**config.mk**
```make
export PLATFORM = asap7
export DESIGN_NAME = if_fetch_unit
export DESIGN_NICKNAME = d
export VERILOG_FILES = /design/src/rtl/rv_pkg.sv /design/src/rtl/fetch_buffer.sv /design/src/rtl/if_fetch_unit.sv
export SDC_FILE = /design/constraint.sdc
export NUM_CORES = 1
export LEC_CHECK = 0
export BUFFER_PORTS_ARGS = -buffer_cell BUFx2_ASAP7_75t_R
export CORE_ASPECT_RATIO = 0.7
export CORE_MARGIN = 1
export CORE_UTILIZATION = 54
export CORNER = TC
export DETAILED_ROUTE_END_ITERATION = 7
export PLACE_DENSITY = 0.78
export SLEW_MARGIN = 20
export SYNTH_ARGS = -nofsm -noshare
export SYNTH_HDL_FRONTEND = slang
export SYNTH_SLANG_ARGS = --single-unit
```
**constraint.sdc**
```tcl
# times in ps, capacitances in fF
create_clock -name clock -period 1380 [get_ports clock]
set_input_delay 276 -clock clock [delete_from_list [all_inputs] [get_ports clock]]
set_output_delay 276 -clock clock [all_outputs]
set_load 1 [all_outputs]
```
**src/rtl/rv_pkg.sv**
```systemverilog
// Shared fetch-path types and defaults.
package rv_pkg;
  localparam int XLEN = 32;
  localparam logic [XLEN-1:0] RESET_PC = 32'h8000_0000;
  localparam int INST_W = 32;

  // One fetch buffer slot: the PC tag is written at request time,
  // the instruction and filled flag at response time.
  typedef struct packed {
    logic [XLEN-1:0]   pc;
    logic [INST_W-1:0] inst;
    logic              filled;
  } fetch_entry_t;
endpackage

```
**src/rtl/fetch_buffer.sv**
```systemverilog
// PC-tagged in-order fetch FIFO: allocate on request, fill on response, pop to decode.
module fetch_buffer
  import rv_pkg::*;
#(
  parameter int DEPTH = 4
) (
  input  logic                     clock,
  input  logic                     reset,
  input  logic                     flush,
  input  logic                     alloc,
  input  logic [XLEN-1:0]          alloc_pc,
  input  logic                     fill,
  input  logic [INST_W-1:0]        fill_inst,
  input  logic                     pop,
  output fetch_entry_t             head,
  output logic [$clog2(DEPTH):0]   count,
  output logic [$clog2(DEPTH):0]   unfilled
);
  localparam int AW = $clog2(DEPTH);
  localparam int CW = AW + 1;

  fetch_entry_t  ent [DEPTH];
  logic [AW-1:0] alloc_ptr, fill_ptr, head_ptr;

  assign head = ent[head_ptr];

  // Pointer, occupancy and entry update; flush drops every entry but keeps stale payloads.
  // Alloc, fill and pop always address different slots, so they can coexist in one cycle.
  always_ff @(posedge clock or posedge reset) begin
    if (reset) begin
      alloc_ptr <= '0;
      fill_ptr  <= '0;
      head_ptr  <= '0;
      count     <= '0;
      unfilled  <= '0;
      for (int i = 0; i < DEPTH; i++) ent[i] <= '0;
    end else if (flush) begin
      alloc_ptr <= '0;
      fill_ptr  <= '0;
      head_ptr  <= '0;
      count     <= '0;
      unfilled  <= '0;
      for (int i = 0; i < DEPTH; i++) ent[i].filled <= 1'b0;
    end else begin
      if (alloc) begin
        ent[alloc_ptr].pc     <= alloc_pc;
        ent[alloc_ptr].filled <= 1'b0;
        alloc_ptr             <= alloc_ptr + AW'(1);
      end
      if (fill) begin
        ent[fill_ptr].inst   <= fill_inst;
        ent[fill_ptr].filled <= 1'b1;
        fill_ptr             <= fill_ptr + AW'(1);
      end
      if (pop) begin
        ent[head_ptr].filled <= 1'b0;
        head_ptr             <= head_ptr + AW'(1);
      end
      count    <= count + CW'(alloc) - CW'(pop);
      unfilled <= unfilled + CW'(alloc) - CW'(fill);
    end
  end
endmodule

```
**src/rtl/if_fetch_unit.sv**
```systemverilog
// Instruction fetch front end: sequential PC generation, request gating,
// squashed-response drop counter and the PC-tagged fetch buffer.
module if_fetch_unit #(
  parameter int              XLEN     = rv_pkg::XLEN,
  parameter logic [XLEN-1:0] RESET_PC = rv_pkg::RESET_PC,
  parameter int              DEPTH    = 4
) (
  input  logic            clock,
  input  logic            reset,
  output logic            io_imem_req_valid,
  input  logic            io_imem_req_ready,
  output logic [XLEN-1:0] io_imem_req_addr,
  input  logic            io_imem_resp_valid,
  input  logic [31:0]     io_imem_resp_data,
  input  logic            io_redirect_valid,
  input  logic [XLEN-1:0] io_redirect_pc,
  output logic            io_id_valid,
  input  logic            io_id_ready,
  output logic [XLEN-1:0] io_id_pc,
  output logic [31:0]     io_id_inst
);
  import rv_pkg::fetch_entry_t;

  localparam int CW = $clog2(DEPTH) + 1;

  logic [XLEN-1:0] pc;
  logic [CW-1:0]   drop_cnt, count, unfilled;
  logic [CW:0]     occupancy;
  logic            req_fire, fill, pop;
  fetch_entry_t    head;

  // Target is forced word aligned, so the low two bits are never used.
  logic unused_redirect_lsbs;
  assign unused_redirect_lsbs = ^io_redirect_pc[1:0];

  // Squashed-but-outstanding requests still hold a slot until their response returns.
  assign occupancy         = {1'b0, count} + {1'b0, drop_cnt};
  assign io_imem_req_valid = !reset && !io_redirect_valid && (occupancy < (CW+1)'(DEPTH));
  assign io_imem_req_addr  = pc;
  assign req_fire          = io_imem_req_valid && io_imem_req_ready;

  assign fill        = io_imem_resp_valid && (drop_cnt == '0) && !io_redirect_valid;
  assign io_id_valid = !reset && head.filled && !io_redirect_valid;
  assign pop         = io_id_valid && io_id_ready;
  assign io_id_pc    = head.pc;
  assign io_id_inst  = head.inst;

  // Fetch PC: redirect wins over sequential advance; wraps naturally at 2^XLEN.
  always_ff @(posedge clock or posedge reset) begin
    if (reset)                  pc <= RESET_PC;
    else if (io_redirect_valid) pc <= {io_redirect_pc[XLEN-1:2], 2'b00};
    else if (req_fire)          pc <= pc + XLEN'(4);
  end

  // Drop counter: on redirect, every still-unanswered request becomes stale;
  // a response arriving that same cycle already retires one of them.
  always_ff @(posedge clock or posedge reset) begin
    if (reset)
      drop_cnt <= '0;
    else if (io_redirect_valid)
      drop_cnt <= drop_cnt + unfilled - CW'(io_imem_resp_valid);
    else if (io_imem_resp_valid && (drop_cnt != '0))
      drop_cnt <= drop_cnt - CW'(1);
  end

  fetch_buffer #(.DEPTH(DEPTH)) u_buf (
    .clock     (clock),
    .reset     (reset),
    .flush     (io_redirect_valid),
    .alloc     (req_fire),
    .alloc_pc  (pc),
    .fill      (fill),
    .fill_inst (io_imem_resp_data),
    .pop       (pop),
    .head      (head),
    .count     (count),
    .unfilled  (unfilled)
  );

  // A response must always belong to some outstanding (live or squashed) request.
  a_resp_has_req: assert property (@(posedge clock) disable iff (reset)
    io_imem_resp_valid |-> (drop_cnt != '0 || unfilled != '0));

  // Tracked slots never exceed the buffer size.
  a_occupancy: assert property (@(posedge clock) disable iff (reset)
    occupancy <= (CW+1)'(DEPTH));
endmodule

```
==> results of run 1 <==
-- per-layer routing --
layer	routed length (um)	track usage
M2	1710	0.282
M3	2310	0.218
M4	656	0.0296
M5	166	0.0216
M6	0	0
M7	0	0
-- registers in the layout (all words and copies together) (netlist names) --
name,flops
u_buf.ent,252
io_imem_req_addr,30
drop_cnt,3
u_buf.count,3
u_buf.unfilled,3
u_buf.alloc_ptr,2
u_buf.fill_ptr,2
u_buf.head_ptr,2
-- area by class of cell --
type,instances,area (um2)
Tie cell,301,13.2
Timing Repair Buffer,179,14.7
Clock buffer,26,6.71
Fill cell,2103,161
Inverter,112,5.04
Tap cell,126,3.67
Sequential cell,297,113
Multi-Input combinational cell,1039,102
Clock inverter,4,0.685
-- worst paths after layout --
check	endpoint	slack, ps	cells after the start
min in group asynchronous	u_buf.count[0]	209	2
max	io_imem_req_valid	614	4
max in group asynchronous	u_buf.ent[81]	959	3
min reg2reg	u_buf.alloc_ptr[1]	66	1
max reg2reg	u_buf.ent[188]	866	6
min	u_buf.alloc_ptr[1]	66	1
-- where the power goes --
part	switching (mW)	internal, mW
combinational	0.105	0.153
sequential	0.0509	0.312
clock	0.0913	0.104
total	0.247	0.568
-- worst register-to-register path: cells and delay by family (launching register included) --
family,cells,stage delay (ps)
and+or+nand+nor,2,170
AOI/OAI and AO/OA,3,137
buffers and inverters,1,100
DFF,1,86
-- placed cells by master (no fill, tap or decap), types with 3 or more instances in the layout --
master	netlist	routed
AND3x1	11	11
FAx1	3	3
BUFx16f	0	16
NAND2x1	318	318
OR3x1	23	23
AO221x1	3	3
OR2x2	73	73
NOR2x1	17	17
BUFx2	67	161
BUFx8	0	8
TIEHIx1	1	297
AOI211x1	3	3
OR5x1	3	3
DFFASRHQNx1	297	297
AO21x1	106	106
AOI21x1	5	5
TIELOx1	1	4
OAI21x1	65	65
XNOR2x2	18	18
AO32x1	18	18
AND2x2	19	19
OA21x2	256	256
BUFx10	0	5
INVx1	112	109
BUFx3	24	12
OR4x1	8	8
OA211x2	73	73
-- metrics by stage --
step,hold slack [ps],util
global placement,66.1,0.596
floorplan,62.5,-
global route,67.4,0.617
finish,65.8,0.617
detailed placement,65.9,0.596
CTS,66.1,0.613
-- kinds of logic after synthesis --
group	count (synthesis)	synth area share
flops	297	0.486
compound gates	534	0.241
xor+xnor	18	0.0125
fa+ha+maj	3	0.00264
buf+inv	236	0.0714
simple gates	484	0.186
other cells	2	0.000378
==> flow_metrics.tcl, run 1 <==
set metrics [dict create \
    crit_top_cell "BUFx2" \
    synth_seq_area_share 0.486 \
    postSynthAreaPerCell_um2 0.147 \
    crit_chain "BUFx2 -> NOR2x1 -> OA211x2 -> BUFx2" \
    synth_top_area_frac 0.486 \
    wl_per_cell_um 2.32 \
    fin_ws_ps 614 \
    place_hpwl_mm 3.03 \
    clk_latency_ps 91 \
    grt_pass1_wl_mm 7.50 \
    num_antenna_cells 0 \
    status "complete, no violations" \
    initial_core_util 0.552 \
    grt_use_total 0.112 \
    clock_skew_ps 11.0 \
    ios 168 \
    worstMarginPinSlew_ps 236 \
    grt_max_degree 193 \
    final_hold_viol_count 0 \
    first_pass_iters 4 \
    gp_congestion 0.547 \
    cts.sinks 297 \
    dieArea_um2 517 \
    cts_made_buffers 17 \
    synthCells 1574 \
    ctsResizeCount 0 \
    die_height_um 19.3 \
    period_minus_slack_ps 766 \
    synthFlopType "DFFASRHQNx1" \
    period_share 0.555 \
    syn_area_um2 232 \
    rows 63 \
    clock.fmax_mhz 1310 \
    cp_slowest_cell "BUFx2" \
    slew_headroom 0.263 \
    total_power_mw 0.815 \
    fin_area_um2 259 \
    slowest_delay_ps 87 \
    fin_nets 2020 \
    slew_viol_final 0 \
    final_layout_size_suffix_gt1_frac 0.338 \
    start_kind "input port" \
    setup_viol 0 \
    critical_path.startpoint "io_redirect_valid" \
    cts_setup_buffers 0 \
    yosysWarnings 1 \
    synthDistinctLibCells 39 \
    grt_pass1_vias 14000 \
    worst-path-buf-inv 2 \
    crit_required_ps 1104 \
    fin_cells 2084 \
    cp-end-kind "output pin" \
    irDropWorstVdd_uv 1660 \
    syn2layout_area_growth_pct 11.8 \
    overflow 0 \
    tns_ps 0 \
    arrival_ps 490 \
    place_ws_ps 576 \
    synth_largest_area_cell "DFFASRHQNx1" \
    clock_path_buffers 3 \
    holdCritStartpoint "u_buf.alloc_ptr[1]" \
    rsz0062_at_grt "false" \
    die_x_um 26.8 \
    synthTopCellsByArea "DFFASRHQNx1, NAND2x1, OA21x2" \
    timing.rr.start "drop_cnt[0]" \
    cts_tree "built" \
    core_um2 420 \
    drt_iter0_markers 327 \
    crit_family "buffers and inverters" \
    clk_pin_slew_ps 17 \
    synth-seq-cells 297 \
    crit_type "input port to output pin" \
    crit_fanout 47 \
    dp_cells 2050 \
    yosysMostFrequentCell "NAND2x1" \
    async_reset_ff_frac 1.00 \
    drtAntennaViolNets 0 \
    vias 15900 \
    cts_root_buf "BUFx8" \
    hold_class "flip-flop to flip-flop" \
    port_buffers 161 \
    p_per_area_mw_per_mm2 3150 \
    max-cap-violations 0 \
    routed_wl_mm 4.84 \
    htreeDepth 1 \
    viasPerCell 7.64 \
    placed_cell_area_um2 250 \
    drc 0 \
    p_leak_nw 210 \
    synth_common_cells "NAND2x1, DFFASRHQNx1, OA21x2" \
    holdBufCountCts 0 \
]
(Power assumes the default switching activity.)
==> run 2: changes to the inputs <==
==> constraint.sdc (replaced) <==
# times in ps, capacitances in fF
create_clock -name clock -period 680 [get_ports clock]
set_input_delay 136 -clock clock [delete_from_list [all_inputs] [get_ports clock]]
set_output_delay 136 -clock clock [all_outputs]
set_load 1 [all_outputs]
==> run 2 against run 1 <==
Compared with the run above:
- core utilization about the same
- sequential share of layout area about the same
- design area about the same
- largest power group unchanged
==> flow_metrics.tcl, run 2 (synthesis results as in run 1) <==
set metrics [dict create \
    htreeDepth 1 \
    crit_type "flip-flop to output pin" \
    rsz0062_at_grt "false" \
    fin_cells 2088 \
    slew_headroom 0.319 \
    max-cap-violations 0 \
    regMostFlops "u_buf.ent" \
    routed_wl_mm 4.76 \
    place_ws_ps 160 \
    critPathCapture "io_id_pc[7]" \
    tns_ps 0 \
    cts.sinks 297 \
    irDropWorstVdd_uv 3060 \
    final_hold_viol_count 0 \
    fin_ws_ps 127 \
    cts_made_buffers 17 \
    die_height_um 19.3 \
    crit_required_ps 544 \
    drc 0 \
    syn2layout_area_growth_pct 11.8 \
    layout_commonest_cell "NAND2x1" \
    ctsResizeCount 0 \
    reg2reg_depth 9 \
    drt_iter0_markers 390 \
    wl_per_cell_um 2.28 \
    clk_pin_slew_ps 19 \
    period_minus_slack_ps 553 \
    wl_m3_mm 2.20 \
    dp_cells 2057 \
    port_buffers 161 \
    clock.fmax_mhz 1810 \
    dieArea_um2 517 \
    core_um2 420 \
    p_leak_nw 212 \
    place_hpwl_mm 3.06 \
    grt_pass1_vias 14000 \
    status "complete, no violations" \
    arrival_ps 417 \
    cts_root_buf "BUFx8" \
    total_power_mw 1.62 \
    viasPerCell 7.61 \
    first_pass_iters 4 \
    r2r-end "u_buf.count[2]" \
    grt_use_total 0.110 \
    period_share 0.813 \
    rows 63 \
    critical_path.startpoint "u_buf.head_ptr[0]" \
    grt_pass1_wl_mm 7.38 \
    hold_class "input port to asynchronous set/reset pin" \
    ff2ff_setup_slack_ps 222 \
    die_x_um 26.8 \
    setup_viol 0 \
    timing.rr.start "u_buf.head_ptr[1]" \
    n_fill_cell 2121 \
    grt_max_degree 145 \
    slew_viol_final 0 \
    m2_length_mm 1.72 \
    holdBufCountCts 0 \
    fin_nets 2028 \
    drtAntennaViolNets 0 \
    largest_reg_flops 252 \
    clk_latency_ps 86 \
    vias 15900 \
    crit_fanout 69 \
    num_antenna_cells 0 \
    wl_m4_um 650 \
    gp_congestion 0.573 \
    p_per_area_mw_per_mm2 6260 \
    clock_skew_ps 9.69 \
    start_kind "flip-flop" \
    cts_setup_buffers 0 \
    initial_core_util 0.552 \
    worstMarginPinSlew_ps 218 \
    overflow 0 \
    clock_path_buffers 3 \
    ios 168 \
    final_cell_mix "NAND2x1, DFFASRHQNx1, TIEHIx1, OA21x2, BUFx2" \
    cp-end-kind "output pin" \
    final_layout_size_suffix_gt1_frac 0.339 \
    postLayoutCoreUtil 0.617 \
    cts_tree "built" \
]
run 2: critical path: stages (launching register included):
cell and delay, ps:
DFFASRHQNx1 76, BUFx6f 33, BUFx24 34, BUFx24 45, OA211x2 55, AO21x1 23
BUFx2 21
run 2: routing by layer:
| metal | track usage | vias to the layer above | part of all wire |
|---|---|---|---|
| M7 | 0 | - | 0 |
| M6 | 0 | 0 | 0 |
| M5 | 0.0247 | 0 | 0.040 |
| M4 | 0.0306 | 157 | 0.14 |
| M3 | 0.207 | 1157 | 0.46 |
| M2 | 0.280 | 8904 | 0.36 |
| M1 | - | 5669 | - |
run 2: layout make-up:
type                       instances  area [um2]  share of cell area
clock buffer                      22        5.85              0.0226
clock inverter                     4       0.437             0.00169
inverter                         112        5.04              0.0195
multi-input combinational       1039         102               0.396
sequential                       297         113               0.435
tap                              126        3.67              0.0142
tie                              301        13.2              0.0509
timing repair buffer             187        15.7              0.0607
run 2: through the flow:
stage	cell area, um2	hold slack, ps
after floorplan	245	62.5
after global placement	251	65.5
after detailed placement	251	66.3
after CTS	257	66.0
after global routing	259	68.3
final	259	64.0
run 2: worst min path at each step:
stage / start / to / cells after the start
2_1_floorplan: u_buf.alloc_ptr[1] / u_buf.alloc_ptr[1] / 1
3_3_place_gp: u_buf.alloc_ptr[1] / u_buf.alloc_ptr[1] / 1
3_5_place_dp: u_buf.alloc_ptr[1] / u_buf.alloc_ptr[1] / 1
4_1_cts: u_buf.alloc_ptr[1] / u_buf.alloc_ptr[1] / 1
5_1_grt: io_redirect_pc[19] / io_imem_req_addr[19] / 2
6_report: reset / drop_cnt[2] / 2
run 2: power breakdown:
group          internal (mW)  leakage, nW  switching [mW]
sequential             0.633         56.2           0.104
clock                  0.184         9.60           0.179
combinational          0.310          146           0.210
==> run 3: changes to the inputs <==
==> constraint.sdc (replaced) <==
# times in ps, capacitances in fF
create_clock -name clock -period 500 [get_ports clock]
set_input_delay 100 -clock clock [delete_from_list [all_inputs] [get_ports clock]]
set_output_delay 100 -clock clock [all_outputs]
set_load 1 [all_outputs]
==> run 3 against run 2 <==
Compared with the run above:
- via count increased by 0.86%
- global-route usage rose by 0.24 points
- sequential power increased by 36%
- critical path depth fell by 2
- final cell count up 0.14%
- flip-flop and latch count did not move
- largest cell class unchanged
==> flow_metrics.tcl, run 3 (synthesis results as in run 1) <==
set metrics [dict create \
    status "complete, no violations" \
    die_x_um 26.8 \
    drc 0 \
    crit_fanout 90 \
    register_area_um2 113 \
    n_fill_cell 2154 \
    p_per_area_mw_per_mm2 8450 \
    rsz0062_at_grt "false" \
    initial_core_util 0.552 \
    first_pass_iters 4 \
    worstMarginPinSlew_ps 264 \
    final_hold_viol_count 0 \
    irDropWorstVdd_uv 3980 \
    final_cell_mix "NAND2x1, DFFASRHQNx1, TIEHIx1, OA21x2, BUFx2" \
    tns_ps 0 \
    dp_cells 2064 \
    period_minus_slack_ps 474 \
    cts.sinks 297 \
    slew_viol_final 0 \
    placed_cell_area_um2 252 \
    clock_skew_ps 8.71 \
    die_height_um 19.3 \
    core_um2 420 \
    drt_iter0_markers 430 \
    cts_tree "built" \
    period_share 0.948 \
    wl_m3_mm 2.22 \
    place_hpwl_mm 3.10 \
    fin_cells 2091 \
    grt_pass1_vias 14500 \
    gp_congestion 0.565 \
    syn2layout_area_growth_pct 11.3 \
    clk_pin_slew_ps 25 \
    regMostFlops "u_buf.ent" \
    clock.fmax_mhz 2110 \
    rows 63 \
    hold_class "input port to flip-flop" \
    drtAntennaViolNets 0 \
    largest_reg_flops 252 \
    cts_made_buffers 16 \
    grt_use_total 0.112 \
    final_layout_size_suffix_gt1_frac 0.340 \
    crit_required_ps 400 \
    layout_commonest_cell "NAND2x1" \
    fin_area_um2 258 \
    num_antenna_cells 0 \
    m2_length_mm 1.75 \
    vias 16000 \
    max-cap-violations 0 \
    clk_latency_ps 86 \
    setup_viol 0 \
    fin_nets 2032 \
    cts_root_buf "BUFx8" \
    port_buffers 161 \
    htreeDepth 1 \
    cp-end-kind "output pin" \
    ff2ff_setup_slack_ps 88 \
    routed_wl_mm 4.80 \
    overflow 0 \
    wl_per_cell_um 2.29 \
    dieArea_um2 517 \
    clock_path_buffers 3 \
    p_leak_nw 209 \
    arrival_ps 374 \
    ios 168 \
    wl_m4_um 641 \
    start_kind "flip-flop" \
    grt_max_degree 128 \
    crit_type "flip-flop to output pin" \
    postLayoutCoreUtil 0.614 \
    grt_pass1_wl_mm 7.56 \
    multi_input_area_um2 102 \
    viasPerCell 7.66 \
    total_power_mw 2.18 \
    slew_headroom 0.176 \
]
==> run 3: routing by layer <==
| metal | track usage | share of wire | up-vias |
|---|---|---|---|
| M5 | 0.0236 | 0.038 | 0 |
| M1 | - | - | 5676 |
| M4 | 0.0305 | 0.13 | 144 |
| M7 | 0 | 0 | - |
| M6 | 0 | 0 | 0 |
| M3 | 0.214 | 0.46 | 1213 |
| M2 | 0.286 | 0.37 | 8991 |
==> run 3: final cells by class <==
class | instances | share of cell area
Tie cell | 301 | 0.0510
Tap cell | 126 | 0.0142
Inverter | 112 | 0.0196
Multi-Input combinational cell | 1039 | 0.397
Clock buffer | 22 | 0.0217
Timing Repair Buffer | 192 | 0.0592
Clock inverter | 2 | 0.000565
Sequential cell | 297 | 0.437
==> run 3: path summary, 6_finish.rpt <==
kind / from / to / cells after the start
worst max-delay path: u_buf.head_ptr[0] / io_id_pc[12] / 4
worst min register to register: u_buf.alloc_ptr[1] / u_buf.alloc_ptr[1] / 1
worst min-delay path: io_imem_resp_data[8] / u_buf.ent[139] / 2
min in group asynchronous: reset / u_buf.count[2] / 2
worst max register to register: drop_cnt[1] / u_buf.ent[103] / 6
max in group asynchronous: reset / u_buf.ent[13] / 3
==> run 3: critical path, stage by stage, from the launching register on <==
cell and delay (ps):
DFFASRHQNx1 76, BUFx6f 44, OA211x2 69, AO21x1 25
BUFx2 21
==> run 3: what timing repair did <==
| item | 4_1_cts | 5_1_grt |
|---|---|---|
| setup buffers | 0 | 3 |
| hold buffers | 0 | 0 |
| gates resized for setup | 0 | 0 |
| setup endpoints to repair | 0 | 23 |
==> run 3: through the flow <==
step           hold slack (ps)  setup slack, ps
2_1_floorplan             62.5             21.3
3_3_place_gp              66.2             88.8
4_1_cts                   34.4             10.5
3_5_place_dp              67.3             85.0
5_1_grt                   33.3             13.2
6_report                  35.9             26.0
==> run 3: power breakdown <==
group	internal [mW]	leakage (nW)	total [mW]	switching, mW
clock	0.234	8.71	0.467	0.233
combinational	0.421	144	0.711	0.289
sequential	0.861	56.2	1.00	0.140
